## src/rtl/n_set_cache_replacement_controller_pkg.sv

```systemverilog
// Shared definitions for the n-set cache replacement controller: policy
// encodings, controller state type and the CLOG2 width helper.
`ifndef N_SET_CACHE_REPLACEMENT_CONTROLLER_PKG_SV
`define N_SET_CACHE_REPLACEMENT_CONTROLLER_PKG_SV

`define CLOG2(x) $clog2(x)

package n_set_cache_replacement_controller_pkg;

    localparam int unsigned POLICY_LRU  = 0;
    localparam int unsigned POLICY_PLRU = 1;
    localparam int unsigned POLICY_FIFO = 2;

    typedef enum logic [1:0] {
        ST_IDLE   = 2'd0,
        ST_SEARCH = 2'd1,
        ST_DONE   = 2'd2
    } ctrl_state_e;

endpackage

`endif

```

## src/rtl/n_set_cache_replacement_controller_set_state.sv

```systemverilog
// One cache set: valid bits, replacement-policy state and victim selection
// (lowest invalid way first, otherwise the policy victim).
module replacement_set_state
    import n_set_cache_replacement_controller_pkg::*;
#(
    parameter int unsigned SET_SIZE = 4,
    parameter int unsigned POLICY   = POLICY_LRU
) (
    input  logic                          clock,
    input  logic                          resetn,
    input  logic                          flush,
    input  logic                          hit,
    input  logic [`CLOG2(SET_SIZE)-1:0]   hit_way,
    input  logic                          fill,
    input  logic [`CLOG2(SET_SIZE)-1:0]   fill_way,
    output logic [`CLOG2(SET_SIZE)-1:0]   victim
);

    localparam int unsigned BW_GRP = `CLOG2(SET_SIZE);

    logic [SET_SIZE-1:0] valid_q;
    logic                access;
    logic [BW_GRP-1:0]   access_way;
    logic [BW_GRP-1:0]   policy_victim;
    logic [BW_GRP-1:0]   free_way;
    logic                has_free;

    assign access     = hit | fill;
    assign access_way = fill ? fill_way : hit_way;

    always_ff @(posedge clock or negedge resetn) begin
        if (!resetn) begin
            valid_q <= '0;
        end else if (flush) begin
            valid_q <= '0;
        end else if (fill) begin
            valid_q[fill_way] <= 1'b1;
        end
    end

    // Scan downwards so the lowest-index invalid way wins.
    always_comb begin
        has_free = 1'b0;
        free_way = '0;
        for (int unsigned i = SET_SIZE; i > 0; i--) begin
            if (!valid_q[i-1]) begin
                has_free = 1'b1;
                free_way = BW_GRP'(i - 1);
            end
        end
    end

    assign victim = has_free ? free_way : policy_victim;

    generate
        if (POLICY == POLICY_PLRU) begin : g_plru
            // Heap-ordered tree: level l starts at node 2^l-1; the way bits
            // above level l select the node within that level.
            logic [SET_SIZE-2:0] tree_q, tree_d;
            logic [BW_GRP-1:0]   upd_node, upd_prefix, upd_bits;
            logic [BW_GRP-1:0]   vic_node, vic_path;

            always_comb begin
                tree_d     = tree_q;
                upd_node   = '0;
                upd_prefix = '0;
                upd_bits   = '0;
                for (int unsigned l = 0; l < BW_GRP; l++) begin
                    upd_prefix       = access_way >> (BW_GRP - l);
                    upd_bits         = access_way >> (BW_GRP - 1 - l);
                    upd_node         = BW_GRP'((1 << l) - 1) + upd_prefix;
                    tree_d[upd_node] = ~upd_bits[0];
                end
            end

            always_comb begin
                vic_node = '0;
                vic_path = '0;
                for (int unsigned l = 0; l < BW_GRP; l++) begin
                    vic_node = BW_GRP'((1 << l) - 1) + vic_path;
                    vic_path = (vic_path << 1) | BW_GRP'(tree_q[vic_node]);
                end
            end

            always_ff @(posedge clock or negedge resetn) begin
                if (!resetn) begin
                    tree_q <= '0;
                end else if (access) begin
                    tree_q <= tree_d;
                end
            end

            assign policy_victim = vic_path;
        end else if (POLICY == POLICY_FIFO) begin : g_fifo
            logic [BW_GRP-1:0] ptr_q;
            logic              unused_fifo;

            always_ff @(posedge clock or negedge resetn) begin
                if (!resetn) begin
                    ptr_q <= '0;
                end else if (fill && fill_way == ptr_q) begin
                    ptr_q <= ptr_q + 1'b1;
                end
            end

            assign policy_victim = ptr_q;
            assign unused_fifo   = &{1'b0, access, access_way};
        end else begin : g_lru
            logic [BW_GRP-1:0] age_q [SET_SIZE];
            logic [BW_GRP-1:0] ref_age;
            logic [BW_GRP-1:0] oldest;

            assign ref_age = age_q[access_way];

            always_ff @(posedge clock or negedge resetn) begin
                if (!resetn) begin
                    for (int unsigned i = 0; i < SET_SIZE; i++) begin
                        age_q[i] <= BW_GRP'(i);
                    end
                end else if (access) begin
                    for (int unsigned i = 0; i < SET_SIZE; i++) begin
                        if (BW_GRP'(i) == access_way) begin
                            age_q[i] <= '0;
                        end else if (age_q[i] < ref_age) begin
                            age_q[i] <= age_q[i] + 1'b1;
                        end
                    end
                end
            end

            always_comb begin
                oldest = '0;
                for (int unsigned i = 0; i < SET_SIZE; i++) begin
                    if (age_q[i] == BW_GRP'(SET_SIZE - 1)) begin
                        oldest = BW_GRP'(i);
                    end
                end
            end

            assign policy_victim = oldest;
        end
    endgenerate

endmodule

```

## src/rtl/n_set_cache_replacement_controller.sv

```systemverilog
// Victim-selection controller: IDLE/SEARCH/DONE handshake over N_SET
// per-set replacement state instances.
module n_set_cache_replacement_controller
    import n_set_cache_replacement_controller_pkg::*;
#(
    parameter int unsigned CACHE_BLOCK_CAPACITY = 128,
    parameter int unsigned CACHE_SET_SIZE       = 4,
    parameter int unsigned POLICY               = POLICY_LRU
) (
    input  logic                                      clock_i,
    input  logic                                      resetn_i,
    input  logic                                      hit_i,
    input  logic                                      miss_i,
    input  logic                                      flush_i,
    input  logic [`CLOG2(CACHE_BLOCK_CAPACITY)-1:0]   addr_i,
    output logic                                      busy_o,
    output logic                                      done_o,
    output logic [`CLOG2(CACHE_BLOCK_CAPACITY)-1:0]   addr_o
);

    localparam int unsigned BW_CACHE_CAPACITY = `CLOG2(CACHE_BLOCK_CAPACITY);
    localparam int unsigned BW_GRP            = `CLOG2(CACHE_SET_SIZE);
    localparam int unsigned BW_SET            = BW_CACHE_CAPACITY - BW_GRP;
    localparam int unsigned N_SET             = 1 << BW_SET;
    localparam int unsigned BW_SET_IDX        = (BW_SET > 0) ? BW_SET : 1;

    ctrl_state_e                  state_q, state_d;
    logic [BW_SET_IDX-1:0]        set_sel, set_q;
    logic [BW_GRP-1:0]            addr_grp, fill_grp, victim_sel;
    logic [BW_GRP-1:0]            set_victim [N_SET];
    logic [BW_CACHE_CAPACITY-1:0] victim_addr;
    logic                         in_idle, do_hit, do_flush, do_fill;

    assign addr_grp = addr_i[BW_CACHE_CAPACITY-1 -: BW_GRP];
    assign fill_grp = addr_o[BW_CACHE_CAPACITY-1 -: BW_GRP];

    // Fully associative: no set field, addr_o carries the group only.
    generate
        if (BW_SET > 0) begin : g_sets
            assign set_sel     = addr_i[BW_SET_IDX-1:0];
            assign victim_addr = {victim_sel, set_q};
        end else begin : g_fa
            assign set_sel     = '0;
            assign victim_addr = victim_sel;
        end
    endgenerate

    always_ff @(posedge clock_i or negedge resetn_i) begin
        if (!resetn_i) begin
            state_q <= ST_IDLE;
        end else begin
            state_q <= state_d;
        end
    end

    always_comb begin
        state_d = state_q;
        busy_o  = 1'b0;
        done_o  = 1'b0;
        case (state_q)
            ST_IDLE: begin
                if (miss_i) begin
                    state_d = ST_SEARCH;
                end
            end
            ST_SEARCH: begin
                busy_o  = 1'b1;
                state_d = ST_DONE;
            end
            ST_DONE: begin
                busy_o  = 1'b1;
                done_o  = 1'b1;
                state_d = ST_IDLE;
            end
            default: state_d = ST_IDLE;
        endcase
    end

    assign in_idle  = (state_q == ST_IDLE);
    assign do_hit   = in_idle & hit_i & ~miss_i;
    assign do_flush = in_idle & flush_i & ~miss_i;
    assign do_fill  = (state_q == ST_DONE);

    // addr_o is captured whole so a new miss in IDLE cannot disturb it.
    always_ff @(posedge clock_i or negedge resetn_i) begin
        if (!resetn_i) begin
            set_q  <= '0;
            addr_o <= '0;
        end else begin
            if (in_idle && miss_i) begin
                set_q <= set_sel;
            end
            if (state_q == ST_SEARCH) begin
                addr_o <= victim_addr;
            end
        end
    end

    assign victim_sel = set_victim[set_q];

    for (genvar s = 0; s < N_SET; s++) begin : g_set
        replacement_set_state #(
            .SET_SIZE (CACHE_SET_SIZE),
            .POLICY   (POLICY)
        ) u_set_state (
            .clock    (clock_i),
            .resetn   (resetn_i),
            .flush    (do_flush),
            .hit      (do_hit && (set_sel == BW_SET_IDX'(s))),
            .hit_way  (addr_grp),
            .fill     (do_fill && (set_q == BW_SET_IDX'(s))),
            .fill_way (fill_grp),
            .victim   (set_victim[s])
        );
    end

endmodule

```

## config.mk

```make
export PLATFORM = asap7
export DESIGN_NAME = n_set_cache_replacement_controller
export DESIGN_NICKNAME = d
export VERILOG_FILES = /design/src/rtl/n_set_cache_replacement_controller_pkg.sv /design/src/rtl/n_set_cache_replacement_controller_set_state.sv /design/src/rtl/n_set_cache_replacement_controller.sv
export SDC_FILE = /design/constraint.sdc
export NUM_CORES = 2
export LEC_CHECK = 0
export BUFFER_PORTS_ARGS = -buffer_cell BUFx2_ASAP7_75t_R
export CORE_UTILIZATION = 64
export CORNER = TC
export DETAILED_ROUTE_END_ITERATION = 6
export HOLD_SLACK_MARGIN = 10.0
export PLACE_DENSITY_LB_ADDON = 0.25
export SYNTH_ARGS = -nofsm -noshare
export SYNTH_HDL_FRONTEND = slang
export SYNTH_SLANG_ARGS = --single-unit
export TNS_END_PERCENT = 1
```

## constraint.sdc

```tcl
# times in ps, capacitances in fF
create_clock -name clock_i -period 450 [get_ports clock_i]
set_input_delay 22.5 -clock clock_i [delete_from_list [all_inputs] [get_ports clock_i]]
set_output_delay 22.5 -clock clock_i [all_outputs]
set_load 0.5 [all_outputs]
```

After elaboration in Yosys (flattened, before gate mapping)
Index checks and enable logic that the tools add are counted.
{"block": "op_classes", "n_addsub": 128, "magnitude_cmp": 163, "eq_ne": 257, "mux": 841, "n_bitwise": 102, "n_reduce_logical": 390}
{"op": "two-way mux 2 bit", "count": 579}
{"op": "nonzero test 2 bit", "count": 160}
{"op": "adder 2 x 1 -> 2 bit, second input constant", "count": 128}
{"op": "< comparator 2 bit", "count": 128}
{"op": "two-way mux 4 bit", "count": 64}
{"op": "AND reduction 2 bit", "count": 128}
{"op": "equality test 2 bit, second input constant", "count": 97}
{"op": "two-way mux 1 bit", "count": 163}
{"op": "equality test 5 bit, second input constant", "count": 32}
{"op": "binary-select mux 2 bit (select 2 bit)", "count": 32}
{"op": "equality test 2 bit, first input constant", "count": 64}
{"op": "OR 4 bit", "count": 32}
{"op": "greater-or-equal comparator 3 bit, second input constant", "count": 32}
{"op": "inverter 2 -> 3 bit", "count": 32}
{"op": "equality test 5 x 4 -> 1 bit, second input constant", "count": 16}
{"op": "logical AND 1 bit", "count": 66}
{"op": "logical NOT 2 bit", "count": 33}
{"op": "equality test 1 x 2 -> 1 bit, first input constant", "count": 32}
{"op": "equality test 5 x 3 -> 1 bit, second input constant", "count": 8}
{"op": "OR 1 bit", "count": 32}
{"op": "equality test 5 x 2 -> 1 bit, second input constant", "count": 4}
{"op": "binary-select mux 2 bit (select 5 bit)", "count": 1}
{"op": "equality test 5 x 1 -> 1 bit, second input constant", "count": 2}
{"op": "logical NOT 5 bit", "count": 2}
{"op": "other kinds (11)", "count": 14}
{"block": "word_totals", "regBits": 398, "in_bits": 12, "output_inout_bits": 9}

Logic depth before layout (Yosys ltp)
{"block": "depth", "ltp_word": 10, "ltp_mapped": 11, "depth_no_buf": 7}

Hierarchy
A second synthesis with hierarchy kept.
{"block": "hier_totals", "cells_unflattened": 3390, "hier_area_um2": 460.189}
{"module": "replacement_set_state at g_set[10].u_set_state ...", "instances": 31, "cells_per_inst": 97, "area_per_inst_um2": 13.472}
{"module": "n_set_cache_replacement_controller", "instances": 1, "cells_per_inst": 284, "area_per_inst_um2": 28.752}
{"module": "replacement_set_state at g_set[0].u_set_state", "instances": 1, "cells_per_inst": 99, "area_per_inst_um2": 13.807}

Worst setup path after synthesis
Ideal clock, no wire load.
{"block": "synth_path", "kind": "reg-to-reg", "start": "register set_q[0]", "end": "register g_set[3].u_set_state.g_lru.age_q[0] in the netlist's numbering", "setup_time_ps": 20.8, "arrival_ps": 378.8, "t_required_ps": 429.2, "setup_slack_ps": 50.4, "stages_incl_launch_ff": 11, "n_path_buf": 3, "period_less_slack_ps": 399.6, "path_cell_list": "DFFASRHQNx1 > OR2x2 > BUFx3 > OR5x1 > BUFx3 > NAND2x1 > AO21x1 > AO32x1 > BUFx2 > OA21x2 > OA222x2"}
{"block": "synth_between", "elab_chain_cells": 10}
{"item": "start: declaration", "line": "n_set_cache_replacement_controller.sv:28", "source": "logic [BW_SET_IDX-1:0] set_sel, set_q;"}
{"item": "start signal: assignment", "line": "n_set_cache_replacement_controller.sv:91", "source": "set_q <= set_sel;"}
{"item": "equality test 5 x 2 -> 1 bit *", "line": "n_set_cache_replacement_controller.sv:111", "source": ".fill (do_fill && (set_q == BW_SET_IDX'(s))),"}
{"item": "logical AND 1 bit *", "line": "n_set_cache_replacement_controller.sv:111"}
{"item": "two-way mux 2 bit", "line": "n_set_cache_replacement_controller_set_state.sv:29", "source": "assign access_way = fill ? fill_way : hit_way;"}
{"item": "inverter 2 -> 3 bit (not written as such)", "line": "n_set_cache_replacement_controller_set_state.sv:113", "source": "assign ref_age = age_q[access_way];"}
{"item": "binary-select mux 2 bit (select 2 bit)", "line": "n_set_cache_replacement_controller_set_state.sv:113"}
{"item": "two-way mux 2 bit (not written as such) (2 in a row)", "line": "n_set_cache_replacement_controller_set_state.sv:113"}
{"item": "< comparator 2 bit", "line": "n_set_cache_replacement_controller_set_state.sv:124", "source": "end else if (age_q[i] < ref_age) begin"}
{"item": "nonzero test 2 bit (no line)"}
{"item": "AND reduction 2 bit (no line)"}
{"item": "end signal: indexed assignment", "line": "n_set_cache_replacement_controller_set_state.sv:118", "source": "age_q[i] <= BW_GRP'(i);"}
{"item": "end signal: indexed assignment", "line": "n_set_cache_replacement_controller_set_state.sv:125", "source": "age_q[i] <= age_q[i] + 1'b1;"}
{"item": "end: declaration", "line": "n_set_cache_replacement_controller_set_state.sv:109", "source": "logic [BW_GRP-1:0] age_q [SET_SIZE];"}
Every way passes the cells marked *; elsewhere a longest branch is shown, timed or not. The select of a mux whose other input is x is not followed.
A chain may end at the register's enable or synchronous reset.

Worst setup path in the final report
{"block": "layout_path", "start": "register set_q[2]", "end": "register g_set[18].u_set_state.g_lru.age_q[2] in the netlist's numbering"}
{"block": "layout_between", "elab_chain_cells": 10}
{"item": "equality test 5 bit *", "line": "n_set_cache_replacement_controller.sv:111"}
{"item": "logical AND 1 bit *", "line": "n_set_cache_replacement_controller.sv:111"}
{"item": "two-way mux 2 bit", "line": "n_set_cache_replacement_controller_set_state.sv:29"}
{"item": "inverter 2 -> 3 bit (not written as such)", "line": "n_set_cache_replacement_controller_set_state.sv:113"}
{"item": "binary-select mux 2 bit (select 2 bit)", "line": "n_set_cache_replacement_controller_set_state.sv:113"}
{"item": "two-way mux 2 bit (not written as such) (2 in a row)", "line": "n_set_cache_replacement_controller_set_state.sv:113"}
{"item": "< comparator 2 bit", "line": "n_set_cache_replacement_controller_set_state.sv:124"}
{"item": "nonzero test 2 bit (no line)"}
{"item": "AND reduction 2 bit (no line)"}
{"item": "end signal: indexed assignment", "line": "n_set_cache_replacement_controller_set_state.sv:118"}
{"item": "end signal: indexed assignment", "line": "n_set_cache_replacement_controller_set_state.sv:125"}
{"item": "end: declaration", "line": "n_set_cache_replacement_controller_set_state.sv:109"}
Marks and branches as above.

==> out/summary.txt <==
Clock buffer depth: 3
Sequential fraction of the synthesis area: 34.2%
Htree depth: 1
Max-slew violations: 0
Area growth, synth to finish: 8.37%
Share of layout cells above drive strength 1: 28.5%
GR peak layer: M2
Post-DP HPWL: 8010 µm
# DRC: 0
Syn avg cell area: 0.130 µm²
Yosys reg bits: 398
Via/cell ratio: 9.05
Worst-Margin Slew: 282 ps
Crit path max fanout: 18
Area after DPL: 466 µm²
Die X: 28.3 µm
Final instance area: 479 µm²
CTS buffer count: 25
VDD IR max: 0.00433 V
Crit path cell chain: BUFx6f > AND2x2 > BUFx6f > AO21x1 > AND5x1 > AO21x1 > OA21x2 > OA222x2
P_leak: 367 nW
Vias in the first global route: 32217
Gpl congestion: 0.635
WHS Path Cells: 5
Worst path slowest cell: DFFASRHQNx1
Initial Util: 64.3%
Inst Count DP: 3985
Die Y-Extent: 28.3 µm
Routed len/inst: 2.77 µm
Worst skew pair latency: 100 ps
Max_cap viols: 0
Cell taking the most area after synthesis: DFFASRHQNx1
Vias: 36714
Drt first-iter violations: 965
Final Core Density: 69.6%
Async SR Flop Fraction: 100%
WL final: 11200 µm
GRT Util Overall: 16.3%
Synthesized cell area: 442 µm²
Final ANT Viol Nets: 0
Power Density: 7240 mW/mm²
Root Driver: BUFx8
Setup Skew: 10.7 ps
First-pass GRT wire length: 17100 µm
Synth unique cells: 44
GR Layer Usage M4: 3.80%
Crit path required time: 528 ps
End of the worst register-to-register path: g_set[18].u_set_state.g_lru.age_q[2]$_DFFE_PN0P_
Max stage delay on crit path: 88 ps
CTS Sinks: 398
Slew margin rel.: 11.9%
GRT M2 Usage: 36.8%
Ys Warns: 1
Synth top area share: 34.2%
Final setup vio count: 8
Violated checks: setup timing
Synth Flop Type: DFFASRHQNx1
Final non-filler cell total: 4056
Total gr overflow: 0
Dpl ws: 2.35 ps
Status: complete, but fails checks
Tot Pwr: 3.47 mW
Commonest cells after routing, fill and taps aside: 398 x DFFASRHQNx1, 398 x TIEHIx1, 318 x INVx1
Largest net degree at the start of global routing: 102
TritonCTS clock tree: built
Pre-antenna DRT Iters: 4
R2r setup slk: -3 ps
Total core area: 687 µm²
GR Util M3: 35.6%
Synth area leaders: DFFASRHQNx1 34%, OA21x2 7.3%, NOR2x1 5.6%
Post-route clock period utilization: 101%
WHS Endpoint: set_q[3]$_DFFE_PN0P_
Worst R2R Path Depth: 8
RSZ-0062 raised after global routing: true
Row count: 97
Worst Setup Path Type: reg -> reg
Setup crit start kind: flip-flop
NumNets Final: 3808
Achievable clock frequency: 2.21 GHz
PnR worst setup slack: -2.84 ps
Diode count: 0
Hold Crit Start: addr_i[3]
Die area: 799 µm²
Final min period: 453 ps
Worst Hold Class: in -> reg
Fin. Hold Viols: 0
# IOs: 21
R2R Path Start: set_q[2]$_DFFE_PN0P_
Fill count: 3393
Critical Path AT: 531 ps
Worst Setup End Kind: flip-flop
Count of input and output buffers: 20
Gate Count Post-Synth: 3391
Reg clk slew, reported paths: 17 ps
## kinds of logic (layout without fill, tap and decap cells)
family / after synthesis / after routing / synth area share, %
AO/OA/AOI/OAI: 1032 / 1032 / 29.6
buffers and inverters: 520 / 545 / 6.72
flip-flops: 398 / 398 / 34.2
other: 1 / 398 / 0.00990
AND/OR/NAND/NOR: 1440 / 1440 / 29.5
## power by group
group	switching (mW)	total [mW]	internal, mW
Clock	0.381	0.849	0.468
Sequential	0.218	1.17	0.950
Combinational	0.866	1.45	0.583
## stage by stage
step	TNS [ps]	hold slack, ps
6_report	-17.7	18.7
5_1_grt	-9.02	13.6
4_1_cts	0	12.4
3_5_place_dp	0	32.8
3_3_place_gp	0	33.5
2_1_floorplan	0	-4.17
## layer usage
layer  vias up  routed length, µm
M7           -                  6
M6           2                 10
M5          17                358
M4         345               1760
M3        3611               5850
M2       19903               3240
M1       12836                  -
## worst max-delay path, delay by kind of cell (launching register included)
family                 cells  cell delay (ps)
DFF                        1               88
buffers and inverters      2               73
and+or+nand+nor            2              104
AOI/OAI and AO/OA          4              161
## cell type report
class | instances | area [µm²] | share of cell area, %
multi-input cells | 2472 | 261 | 54.6
inverters | 321 | 14.1 | 2.94
well taps | 243 | 7.09 | 1.48
flip-flops and latches | 398 | 151 | 31.5
tie cells | 398 | 17.4 | 3.64
clock inverters | 3 | 0.539 | 0.113
clock buffers | 41 | 10.1 | 2.11
repair buffers | 180 | 17.3 | 3.61
## state kept, by name (all words and copies together), names as in the netlist
name and cells:
set_q 5, g_set.u_set_state.g_lru.age_q 256, g_set.u_set_state.valid_q 128, state_q 2
addr_o 7
## cells in the mapped netlist (7+ instances only)
cell / instances
DFFASRHQNx1: 398
INVx1: 320
OA21x2: 317
NOR2x1: 285
NAND2x1: 267
OR3x1: 220
AND2x2: 194
BUFx2: 158
AOI22x1: 145
AND3x1: 144
OR4x1: 109
OA222x2: 108
AO21x1: 101
OR2x2: 99
AND4x1: 70
AO32x1: 67
OA211x2: 65
OAI21x1: 62
BUFx3: 34
OA22x2: 29
AOI211x1: 27
AOI21x1: 27
AND5x1: 23
OR5x1: 20
AOI221x1: 17
AO221x1: 16
OA31x2: 11
AO33x2: 10
OAI22x1: 10
AO22x1: 7
## worst max-delay path by stage
| stage | start | endpoint | cells past startpoint |
|---|---|---|---|
| 6_report | set_q[2]$_DFFE_PN0P_ | g_set[18].u_set_state.g_lru.age_q[2]$_DFFE_PN0P_ | 8 |
| 2_1_floorplan | set_q[0]$_DFFE_PN0P_ | g_set[3].u_set_state.g_lru.age_q[0]$_DFFE_PN1P_ | 10 |
| 5_1_grt | set_q[2]$_DFFE_PN0P_ | g_set[18].u_set_state.g_lru.age_q[2]$_DFFE_PN0P_ | 8 |
| 4_1_cts | set_q[1]$_DFFE_PN0P_ | g_set[5].u_set_state.g_lru.age_q[4]$_DFFE_PN1P_ | 9 |
| 3_3_place_gp | set_q[1]$_DFFE_PN0P_ | g_set[5].u_set_state.g_lru.age_q[4]$_DFFE_PN1P_ | 9 |
| 3_5_place_dp | set_q[1]$_DFFE_PN0P_ | g_set[5].u_set_state.g_lru.age_q[4]$_DFFE_PN1P_ | 9 |
## what timing repair did
| action | 4_1_cts | 5_1_grt |
|---|---|---|
| endpoints found under the setup margin | 0 | 62 |
| hold endpoints to repair | 341 | 0 |
| hold buffers | 26 | 0 |
| resized for setup | 0 | 8 |
| setup buffers | 0 | 1 |
Power figures use the tool's default switching activity.
